`src/rtl/uart_rgb_loader.sv`:
```
// Packs a raster-order R,G,B UART byte stream into 16-bit SRAM words laid out as
// red interleaved pairs plus even/odd green and blue planes for the VGA fetch stage.
module uart_rgb_loader #(
    parameter int          NUM_PIXEL_GROUPS  = 19200,
    parameter logic [17:0] GREEN_EVEN_OFFSET = 18'd38400,
    parameter logic [17:0] GREEN_ODD_OFFSET  = 18'd57600,
    parameter logic [17:0] BLUE_EVEN_OFFSET  = 18'd76800,
    parameter logic [17:0] BLUE_ODD_OFFSET   = 18'd96000
) (
    input  logic        Clock_50,
    input  logic        Reset,
    input  logic        Start,
    input  logic [7:0]  UART_rx_data,
    input  logic        UART_rx_valid,
    output logic [17:0] SRAM_address,
    output logic [15:0] SRAM_write_data,
    output logic        SRAM_we_n,
    output logic        Busy,
    output logic        Done,
    output logic [14:0] group_count
);

    localparam logic [14:0] LAST_GROUP = 15'(NUM_PIXEL_GROUPS - 1);

    typedef enum logic [1:0] {S_IDLE, S_LOADING, S_DONE} state_t;

    state_t             r_state;
    state_t             w_state_nxt;
    logic [3:0]         r_byte_idx;
    logic [10:0][7:0]   r_cap;
    logic [5:0][15:0]   r_hold;
    logic               r_wr_active;
    logic [2:0]         r_w;
    logic [14:0]        r_group_count;
    logic [17:0]        r_addr;
    logic [15:0]        r_data;
    logic               r_we_n;

    logic [17:0]        w_k;
    logic [17:0]        w_wr_addr;
    logic [15:0]        w_wr_data;
    logic               w_last_write;
    logic               w_final_write;
    logic               w_byte_in;

    assign w_k           = {3'b000, r_group_count};
    assign w_last_write  = r_wr_active && (r_w == 3'd5);
    assign w_final_write = w_last_write && (r_group_count == LAST_GROUP);
    assign w_byte_in     = (r_state == S_LOADING) && UART_rx_valid;

    always_ff @(posedge Clock_50) begin
        if (Reset) r_state <= S_IDLE;
        else       r_state <= w_state_nxt;
    end

    always_comb begin
        w_state_nxt = r_state;
        if (Start)
            w_state_nxt = S_LOADING;
        else if (r_state == S_LOADING && w_final_write)
            w_state_nxt = S_DONE;
    end

    // Write order within a burst: green-even, blue-even, green-odd, blue-odd, red pair 0, red pair 1
    always_comb begin
        w_wr_addr = '0;
        w_wr_data = '0;
        case (r_w)
            3'd0: begin w_wr_addr = GREEN_EVEN_OFFSET + w_k; w_wr_data = r_hold[0]; end
            3'd1: begin w_wr_addr = BLUE_EVEN_OFFSET + w_k;  w_wr_data = r_hold[1]; end
            3'd2: begin w_wr_addr = GREEN_ODD_OFFSET + w_k;  w_wr_data = r_hold[2]; end
            3'd3: begin w_wr_addr = BLUE_ODD_OFFSET + w_k;   w_wr_data = r_hold[3]; end
            3'd4: begin w_wr_addr = {w_k[16:0], 1'b0};       w_wr_data = r_hold[4]; end
            default: begin w_wr_addr = {w_k[16:0], 1'b1};    w_wr_data = r_hold[5]; end
        endcase
    end

    always_ff @(posedge Clock_50) begin
        if (Reset) begin
            r_byte_idx    <= '0;
            r_cap         <= '0;
            r_hold        <= '0;
            r_wr_active   <= 1'b0;
            r_w           <= '0;
            r_group_count <= '0;
            r_addr        <= '0;
            r_data        <= '0;
            r_we_n        <= 1'b1;
        end else if (Start) begin
            r_byte_idx    <= '0;
            r_wr_active   <= 1'b0;
            r_w           <= '0;
            r_group_count <= '0;
            r_we_n        <= 1'b1;
        end else begin
            if (r_wr_active) begin
                r_addr <= w_wr_addr;
                r_data <= w_wr_data;
                r_we_n <= 1'b0;
                if (w_last_write) begin
                    r_wr_active   <= 1'b0;
                    r_group_count <= r_group_count + 15'd1;
                end else begin
                    r_w <= r_w + 3'd1;
                end
            end else begin
                r_we_n <= 1'b1;
            end

            // Slots: R0 G0 B0 R1 G1 B1 R2 G2 B2 R3 G3; B3 is the byte arriving now
            if (w_byte_in) begin
                if (r_byte_idx == 4'd11) begin
                    r_hold[0]   <= {r_cap[1], r_cap[7]};
                    r_hold[1]   <= {r_cap[2], r_cap[8]};
                    r_hold[2]   <= {r_cap[4], r_cap[10]};
                    r_hold[3]   <= {r_cap[5], UART_rx_data};
                    r_hold[4]   <= {r_cap[0], r_cap[3]};
                    r_hold[5]   <= {r_cap[6], r_cap[9]};
                    r_wr_active <= 1'b1;
                    r_w         <= '0;
                    r_byte_idx  <= '0;
                end else begin
                    r_cap[r_byte_idx] <= UART_rx_data;
                    r_byte_idx        <= r_byte_idx + 4'd1;
                end
            end
        end
    end

    assign SRAM_address    = r_addr;
    assign SRAM_write_data = r_data;
    assign SRAM_we_n       = r_we_n;
    assign Busy            = (r_state == S_LOADING);
    assign Done            = (r_state == S_DONE);
    assign group_count     = r_group_count;

endmodule

```
`config.mk`:
```
export PLATFORM = asap7
export DESIGN_NAME = uart_rgb_loader
export DESIGN_NICKNAME = d
export VERILOG_FILES = /design/src/rtl/uart_rgb_loader.sv
export SDC_FILE = /design/constraint.sdc
export NUM_CORES = 1
export LEC_CHECK = 0
export BUFFER_PORTS_ARGS = -buffer_cell BUFx3_ASAP7_75t_R
export CELL_PAD_IN_SITES_DETAIL_PLACEMENT = 0
export CELL_PAD_IN_SITES_GLOBAL_PLACEMENT = 1
export CORE_ASPECT_RATIO = 1.1
export CORE_MARGIN = 1
export CORE_UTILIZATION = 29
export CORNER = WC
export DETAILED_ROUTE_END_ITERATION = 8
export GPL_TIMING_DRIVEN = 0
export PLACE_DENSITY_LB_ADDON = 0.1
export RECOVER_POWER = 25
export SYNTH_ARGS = -nofsm -noshare
export SYNTH_HDL_FRONTEND = slang
export SYNTH_SLANG_ARGS = --single-unit
```
`constraint.sdc`:
```
# times in ps, capacitances in fF
create_clock -name Clock_50 -period 625 [get_ports Clock_50]
set_input_delay 62.5 -clock Clock_50 [delete_from_list [all_inputs] [get_ports Clock_50]]
set_output_delay 62.5 -clock Clock_50 [all_outputs]
set_load 3 [all_outputs]
```
Word-level counts from Yosys, hierarchy flattened --
Cells that the tools add are included. Widths: inputs -> output; s select.
Operators by class: add/subtract/negate cells 7, order comparisons 2, eq/ne operators 9, multiplexer cells 17, bitwise operators 2, reductions and logical operators 12
Operators by type and width (number):
- $pmux 18 s5 | 1
- $bwmux 88 | 1
- $pmux 16 s5 | 1
- $add 17x15->18 const A | 2
- $add 16x15->17 const A | 2
- $demux 8 s4 | 1
- $add 15x1->15 const B | 1
- $eq 15x15->1 const B | 1
- $mux 3 | 4
- $mux 8 | 1
- $mux 1 | 7
- $eq 3x2->1 const B | 2
- $eq 3x3->1 const B | 2
- $reduce_and 3->1 | 2
- $logic_and 1x1->1 | 5
- $lt 4x5->1 const B | 1
- $add 4x1->4 const B | 1
- $eq 4x4->1 const B | 1
- $ge 4x1->1 const B | 1
- $mux 4 | 1
- $reduce_and 2->1 | 2
- $add 3x1->3 const B | 1
- $eq 3x1->1 const B | 1
- $logic_not 3->1 | 1
- other kinds (5) | 6
Word-level totals: flip-flop bits (word level) 244, input bits 12, output and inout port bits 52, word-level logic and storage cells 75

Logic depth before layout (Yosys ltp) --
Gate-level depths: netlist of the first run.
word-level depth 6, gate-level depth with buffers 9, gate-level depth less buffers 5

Least setup slack after synthesis of the first run --
No wires, ideal clock.
path type register to register, from reg r_byte_idx[0], to reg r_hold[32] (netlist bit), setup time 27.6 ps, data arrival time 452.6 ps, data required time 597.4 ps, path slack 144.8 ps, stages on the path, launching flop included 9, buffers on the path 4, period minus slack after synthesis 480.2 ps, cell sequence DFFHQNx1 INVx1 AND5x1 AND4x1 BUFx6f BUFx12f BUFx3 OA211x2 BUFx2
On the way: longest elaborated chain between the ends 2
Ends and longest elaborated chain:
- start: declaration | line 29 | logic [3:0] r_byte_idx;
- start signal: assignment | line 124 | r_byte_idx <= r_byte_idx + 4'd1;
- $eq 4x4->1 | line 112 | if (r_byte_idx == 4'd11) begin
- $reduce_and 3->1 (no line)
- end: declaration | line 31 | logic [5:0][15:0] r_hold;
Every way passes these cells. A chain may end at the register's enable or synchronous reset.

Final worst setup path of the first run --
from reg r_byte_idx[0], to reg r_hold[42] (netlist bit)
The elaborated chain is that of the path after synthesis.

==> flow_summary.json, run 1 <==
{
  "core_area_um2": 604,
  "first_pass_iters": 4,
  "place.gp.congestion": 0.577,
  "grt-ovfl-total": 0,
  "ys.flop_type": "DFFHQNx1",
  "cts_tree": "done",
  "path_depth": 8,
  "critical-path-top-delay-family": "buffers and inverters",
  "syn_area_um2": 177,
  "hp-class": "in -> reg",
  "grt.total_usage_pct": 8.97,
  "dp_hpwl_mm": 3.97,
  "layout.nets": 1515,
  "cts_resized": 0,
  "p_leak_nw": 3080,
  "wirelength_mm": 5.37,
  "io_pins": 64,
  "drv_cap": 0,
  "critPathKind": "reg -> reg",
  "clockRootBuffer": "BUFx8",
  "yosys_warnings": 1,
  "final_cell_mix": "312 x BUFx2, 243 x DFFHQNx1, 218 x OA211x2, 211 x NAND2x1, 154 x INVx1",
  "slew_headroom_pct": 51.6,
  "diodes": 0,
  "grt_pass1_wl_mm": 7.47,
  "syn_to_final_growth_pct": 9.37,
  "drt_iter0_drc": 248,
  "synth.distinct_cells": 36,
  "cts_hold_buf": 1,
  "syn_inst": 1422,
  "syn-num-nets": 1434,
  "die_area_um2": 714,
  "finalSetupViolations": 0,
  "fin_crit_sh_pct": 89.5,
  "port_buffers": 61,
  "die_h_um": 27.9,
  "status": "complete, no violations",
  "end_kind": "register",
  "die_w_um": 25.6,
  "synthArstFlopShare_pct": 0,
  "path_buf_inv": 5,
  "ant_nets": 0,
  "drive_gt1_share_pct": 48.4,
  "max-vdd-ir-drop_v": 0.00170,
  "first_global_vias": 10974,
  "start_kind": "register",
  "clkLatencyLatePin_ps": 122,
  "htree_levels": 1,
  "crit_fanout": 10,
  "drv_slew": 0,
  "grt_max_degree": 21,
  "reg2reg_setup_slack_ps": 66,
  "cp_cell_sequence": "INVx1 -> AND5x1 -> AND4x1 -> BUFx6f -> BUFx12f -> BUFx3 -> OA211x2 -> BUFx2",
  "cp.required_ps": 723,
  "setup_tns_ps": 0,
  "numCtsBuffers": 17,
  "fillCellCount": 2981,
  "path_clk_slew_ps": 23,
  "dp_slack_ps": 72.4,
  "critical_path.max_stage_delay_ps": 109,
  "pwr_density_cell_nw_per_um2": 3490,
  "cts_setup_buffers": 0,
  "clock_skew_ps": 11.0,
  "max_freq_ghz": 1.79,
  "rsz0062_at_grt": "no",
  "wl_per_cell_um": 3.16,
  "worstPathArrival_ps": 658,
  "slowest_stage": "DFFHQNx1",
  "finalPower_mw": 0.676,
  "placedCellCount": 1673,
  "reg2regPathDepth": 8,
  "vias": 12272,
  "drc_errors": 0,
  "rows": 95,
  "worst_slew_pin_slew_ps": 155,
  "min_period_ps": 559,
  "synth_seq_area_share_pct": 40.0,
  "final_common_cell": "BUFx2",
  "cts_buffer_depth": 3,
  "cts_sinks": 243,
  "finalHoldViolCount": 0,
  "initial_core_util_pct": 29.4,
  "holdPathStages": 3,
  "fin_cells": 1703,
  "via_per_inst": 7.21,
  "syn_avg_cell_area_um2": 0.125,
  "ys_seq_elements": 243,
  "setup_slack_ps": 65.9
}
## final timing paths
path	end	startpoint
min	r_cap[87]	UART_rx_data[7]
max	r_hold[42]	r_byte_idx[0]
max reg2reg	r_hold[42]	r_byte_idx[0]
min reg2reg	SRAM_write_data[15]	SRAM_write_data[15]
## report_power, final
part	internal (mW)	switching, mW	leakage, nW	total (mW)
logic	0.00573	0.0130	2340	0.0211
registers	0.364	0.000772	610	0.366
clock network	0.153	0.136	128	0.289
total	0.523	0.150	3080	0.676
## Yosys cell counts, types with 10 or more instances
cell type,n,area [um^2]
XNOR2x2,15,2.41
OA211x2,218,25.4
DFFHQNx1,243,70.9
AOI211x1,11,1.92
NOR2x1,10,0.875
AO21x1,41,3.59
AND3x1,22,1.92
NAND2x1,211,18.5
AND2x2,39,3.41
BUFx2,255,18.6
BUFx3,39,3.41
OAI21x1,10,1.17
OR5x1,10,1.17
OA222x2,12,2.10
INVx1,154,6.74
OA21x2,26,2.65
OR2x2,12,1.05
OR3x1,34,2.97
## logic make-up after synthesis
| family | synth area share [%] |
|---|---|
| flip-flops | 40.0 |
| AND/OR/NAND/NOR | 17.5 |
| XOR/XNOR | 1.64 |
| AO/OA/AOI/OAI | 23.4 |
| buffers and inverters | 17.5 |
| other | 0.0247 |
## routing by layer
metal | global-route usage, % | up-vias | wire length (um)
M4 | 1.17 | 52 | 225
M1 | - | 4732 | -
M7 | 0 | - | 0
M5 | 1.25 | 0 | 82
M2 | 21.1 | 7073 | 2320
M3 | 19.6 | 415 | 2740
M6 | 0 | 0 | 0
## stage by stage
stage	area (um^2)	hold WS (ps)	util, %
after floorplan	177	82.5	-
after global placement	188	87.3	31.2
after detailed placement	188	86.3	31.2
after CTS	195	11.8	32.2
after global routing	194	10.9	32.1
final	194	17.6	32.1
## worst min-delay path: cells and delay by family
family / cells / cell delay [ps]
buf+inv: 2 / 52
compound gates: 1 / 46
## final cells by class
type / instances / area, um^2 / share of cell area (%)
Tap cell: 190 / 5.54 / 2.86
Buffer: 308 / 24.3 / 12.5
Clock inverter: 3 / 0.467 / 0.241
Multi-Input combinational cell: 716 / 75.3 / 38.9
Timing Repair Buffer: 62 / 4.69 / 2.42
Sequential cell: 243 / 70.9 / 36.5
Inverter: 154 / 6.74 / 3.47
Tie cell: 1 / 0.0437 / 0.0226
Clock buffer: 26 / 5.93 / 3.06
## flip-flops by register name, summed over array words and instances, names as in the netlist, 2 cells and up
name and count:
r_byte_idx 4, r_cap 88, r_w 3, SRAM_write_data 16, r_state 2, r_hold 96
SRAM_address 17, group_count 15
Note: power is estimated with default switching activity, not from simulation.
==> run 2: changes to the inputs <==
--- a/config.mk
+++ b/config.mk
@@ -9,8 +9,7 @@
 export CELL_PAD_IN_SITES_DETAIL_PLACEMENT = 0
 export CELL_PAD_IN_SITES_GLOBAL_PLACEMENT = 1
 export CORE_ASPECT_RATIO = 1.1
-export CORE_MARGIN = 1
-export CORE_UTILIZATION = 29
+export CORE_UTILIZATION = 25
 export CORNER = WC
 export DETAILED_ROUTE_END_ITERATION = 8
 export GPL_TIMING_DRIVEN = 0
==> constraint.sdc (replaced) <==
# times in ps, capacitances in fF
create_clock -name Clock_50 -period 720 [get_ports Clock_50]
set_input_delay 72 -clock Clock_50 [delete_from_list [all_inputs] [get_ports Clock_50]]
set_output_delay 72 -clock Clock_50 [all_outputs]
set_load 3 [all_outputs]
==> flow_summary.json, run 2 (synthesized netlist as in run 1, its figures left out) <==
{
  "min_from": "UART_rx_data[1]",
  "cts_sinks": 243,
  "min_period_ps": 549,
  "io_pins": 64,
  "vias": 12231,
  "hold_path_end": "r_cap[81]",
  "final_cell_mix": "308 x BUFx2, 243 x DFFHQNx1, 218 x OA211x2, 211 x NAND2x1, 154 x INVx1",
  "via_per_inst": 6.90,
  "core_area_um2": 704,
  "p_leak_nw": 3110,
  "diodes": 0,
  "top_register": "r_hold",
  "fin_crit_sh_pct": 76.3,
  "pwr_density_cell_nw_per_um2": 3150,
  "drc_errors": 0,
  "max_freq_ghz": 1.82,
  "whs_ps": 24.7,
  "wl_m2_mm": 2.54,
  "initial_core_util_pct": 25.2,
  "largest_reg_flops": 96,
  "first_pass_iters": 4,
  "die_w_um": 27.4,
  "routed-wl-m4_um": 190,
  "placedCellCount": 1741,
  "grt-ovfl-total": 0,
  "setup_tns_ps": 0,
  "setup_slack_ps": 171,
  "finalInstanceArea_um2": 197,
  "finalHoldViolCount": 0,
  "max-vdd-ir-drop_v": 0.00135,
  "ant_nets": 0,
  "clock_skew_ps": 11.0,
  "critPathKind": "reg -> reg",
  "die_h_um": 29.9,
  "clockRootBuffer": "BUFx8",
  "grt_max_degree": 20,
  "clkLatencyLatePin_ps": 126,
  "start_kind": "register",
  "first_global_vias": 10873,
  "r2r-start": "r_byte_idx[0]",
  "cts_tree": "done",
  "wl_per_cell_um": 3.22,
  "rows": 103,
  "numCtsBuffers": 18,
  "r2r-end": "r_hold[42]",
  "drv_cap": 0,
  "reg2regPathDepth": 8,
  "worstPathArrival_ps": 651,
  "holdPathStages": 3,
  "fillCellCount": 3396,
  "syn_to_final_growth_pct": 11.0,
  "fin_util_pct": 27.9,
  "drive_gt1_share_pct": 48.5,
  "final_common_cell": "BUFx2",
  "layout.nets": 1516,
  "placed_area_um2": 190,
  "dp_hpwl_mm": 4.17,
  "dp_slack_ps": 174,
  "drt_iter0_drc": 277,
  "cts_buffer_depth": 3,
  "end_kind": "register",
  "drv_slew": 0,
  "grt_pass1_wl_mm": 7.81,
  "finalPower_mw": 0.620,
  "rsz0062_at_grt": "no",
  "cts_setup_buffers": 0,
  "die_area_um2": 820,
  "worst_slew_pin_slew_ps": 174,
  "wirelength_mm": 5.71,
  "hp-class": "in -> reg",
  "crit_fanout": 10,
  "reg2reg_setup_slack_ps": 171,
  "port_buffers": 61,
  "slew_headroom_pct": 45.6,
  "cp.required_ps": 822,
  "wl_m3_mm": 2.84,
  "htree_levels": 1,
  "status": "complete, no violations",
  "grt.total_usage_pct": 8.17,
  "fin_cells": 1773,
  "finalSetupViolations": 0,
  "path_clk_slew_ps": 22,
  "place.gp.congestion": 0.587
}
run 2: how the worst max path moves through the flow:
stage	start	end	slack [ps]	depth (start not counted)
floorplan	r_byte_idx[0]	r_hold[32]	240	8
global placement	r_byte_idx[0]	r_hold[25]	172	8
detailed placement	r_byte_idx[0]	r_hold[40]	174	8
CTS	r_byte_idx[0]	r_hold[40]	168	8
global route	r_byte_idx[0]	r_hold[35]	154	8
finish	r_byte_idx[0]	r_hold[42]	171	8
run 2: worst max-delay path, cell delays in order (launching register included):
cell and delay (ps):
DFFHQNx1 109, INVx1 54, AND5x1 93, AND4x1 60, BUFx6f 46, BUFx12f 41
BUFx3 43, OA211x2 46, BUFx2 26
run 2: per-layer routing:
layer	vias up	track usage (%)	share of wire, %
M3	329	17.3	50
M7	-	0	0
M6	0	0	0
M2	7093	19.4	44
M1	4736	-	-
M4	73	1.09	3.3
M5	0	1.55	2.4
run 2: area by class of cell:
type / count / area (um^2) / area share, %
Multi-Input combinational cell: 716 / 75.3 / 38.3
Sequential cell: 243 / 70.9 / 36.0
Buffer: 308 / 24.3 / 12.3
Tap cell: 258 / 7.52 / 3.82
Clock buffer: 29 / 7.09 / 3.60
Inverter: 154 / 6.74 / 3.42
Timing Repair Buffer: 62 / 4.71 / 2.39
Clock inverter: 2 / 0.219 / 0.111
Tie cell: 1 / 0.0437 / 0.0222
run 2: power breakdown:
group | internal (mW) | leakage, nW | switching [mW]
Clock | 0.160 | 153 | 0.123
Sequential | 0.316 | 610 | 0.000673
Combinational | 0.00498 | 2350 | 0.0115
run 2: what timing repair did:
action / CTS / global route
hold buffers: 1 / 0
gates resized for setup: 0 / 0
hold endpoints to repair: 1 / 0
==> run 3: changes to the inputs <==
==> constraint.sdc (replaced) <==
# times in ps, capacitances in fF
create_clock -name Clock_50 -period 500 [get_ports Clock_50]
set_input_delay 50 -clock Clock_50 [delete_from_list [all_inputs] [get_ports Clock_50]]
set_output_delay 50 -clock Clock_50 [all_outputs]
set_load 3 [all_outputs]
==> flow_summary.json, run 3 (synthesized netlist as in run 1, its figures left out) <==
{
  "status": "complete, but fails checks",
  "violations": "setup timing",
  "drt_iter0_drc": 307,
  "clockRootBuffer": "BUFx8",
  "fillCellCount": 3421,
  "via_per_inst": 6.85,
  "die_h_um": 29.9,
  "multi_input_area_um2": 76.6,
  "placedCellCount": 1741,
  "path_clk_slew_ps": 22,
  "finalSetupViolations": 5,
  "seqCellArea_um2": 70.9,
  "drive_gt1_share_pct": 50.6,
  "finalPower_mw": 0.892,
  "drv_cap": 0,
  "vias": 12196,
  "final_cell_mix": "320 x BUFx2, 243 x DFFHQNx1, 218 x OA211x2, 192 x NAND2x1, 147 x INVx1",
  "max-vdd-ir-drop_v": 0.00195,
  "first_global_vias": 10933,
  "clkLatencyLatePin_ps": 126,
  "largest_reg_flops": 96,
  "initial_core_util_pct": 25.2,
  "diodes": 0,
  "hp-class": "in -> reg",
  "min_period_ps": 501,
  "start_kind": "register",
  "die_area_um2": 820,
  "worstPathArrival_ps": 603,
  "worst_slew_pin_slew_ps": 142,
  "end_kind": "register",
  "max_freq_ghz": 1.99,
  "crit_fanout": 10,
  "cp.required_ps": 601,
  "grt_max_degree": 20,
  "cts_sinks": 243,
  "fin_util_pct": 28.4,
  "fin_crit_sh_pct": 100,
  "setup_tns_ps": -5.89,
  "htree_levels": 1,
  "dp_hpwl_mm": 4.17,
  "rsz0062_at_grt": "yes",
  "numCtsBuffers": 18,
  "clock_skew_ps": 11.1,
  "cts_tree": "done",
  "io_pins": 64,
  "final_common_cell": "BUFx2",
  "port_buffers": 61,
  "drc_errors": 0,
  "critPathKind": "reg -> reg",
  "setup_slack_ps": -1.47,
  "wl_per_cell_um": 3.24,
  "grt_pass1_wl_mm": 7.81,
  "cts_buffer_depth": 3,
  "die_w_um": 27.4,
  "grt-ovfl-total": 0,
  "syn_to_final_growth_pct": 12.7,
  "slew_headroom_pct": 55.5,
  "drv_slew": 0,
  "p_leak_nw": 3180,
  "wirelength_mm": 5.76,
  "first_pass_iters": 4,
  "fin_cells": 1781,
  "core_area_um2": 704,
  "layout.nets": 1524,
  "pwr_density_cell_nw_per_um2": 4470,
  "top_register": "r_hold",
  "rows": 103,
  "grt.total_usage_pct": 8.17,
  "ant_nets": 0,
  "finalHoldViolCount": 0,
  "place.gp.congestion": 0.587
}
run 3: final cells by class:
| cell class | count | area share, % |
|---|---|---|
| buffer | 276 | 11.0 |
| clock buffer | 29 | 3.55 |
| clock inverter | 2 | 0.110 |
| inverter | 154 | 3.43 |
| multi-input combinational | 716 | 38.4 |
| sequential | 243 | 35.5 |
| tap | 258 | 3.77 |
| tie | 1 | 0.0219 |
| timing repair buffer | 102 | 4.22 |
run 3: timing repair:
| action | 4_1_cts | 5_1_grt |
|---|---|---|
| pin swaps | 16 | 27 |
| resized for setup | 21 | 32 |
| hold buffers | 9 | 0 |
| setup buffers | 11 | 16 |
| setup endpoints to repair | 164 | 87 |
| hold endpoints to repair | 18 | 0 |
| cloned | 2 | 3 |
run 3: power breakdown:
part           leakage (nW)  internal [mW]  switching, mW
clock network           153          0.230          0.177
logic                  2420        0.00829         0.0172
registers               610          0.456       0.000924
total                  3180          0.694          0.195
run 3: through the flow:
stage                     worst slack (ps)  hold slack [ps]  instance area (um^2)
after floorplan                       19.8             82.5                   177
after global placement               -47.9             86.8                   190
after detailed placement             -45.7             86.0                   190
after CTS                            -12.4            0.810                   199
after global routing                 -13.1             2.57                   200
final                                -1.47             5.69                   200
run 3: worst max-delay path, stage by stage, from the launching register on:
cell and delay (ps):
DFFHQNx1 103, BUFx3 43, OR2x2 36, OR5x1 83, OR3x1 65, BUFx3 54, NAND2x1 23, OA211x2 42
BUFx3 25
run 3: final timing paths:
check        cells past startpoint          startpoint  slack [ps]                  to
min                              4               Reset           6  SRAM_write_data[3]
max                              8       r_byte_idx[0]          -1          r_hold[54]
min reg2reg                      1  SRAM_write_data[2]          86  SRAM_write_data[2]
max reg2reg                      8       r_byte_idx[0]          -1          r_hold[54]
run 3: layer usage:
metal / global-route usage (%) / wire, um
M4: 1.09 / 207
M3: 17.4 / 2890
M2: 19.4 / 2540
M7: 0 / 0
M6: 0 / 0
M5: 1.55 / 131
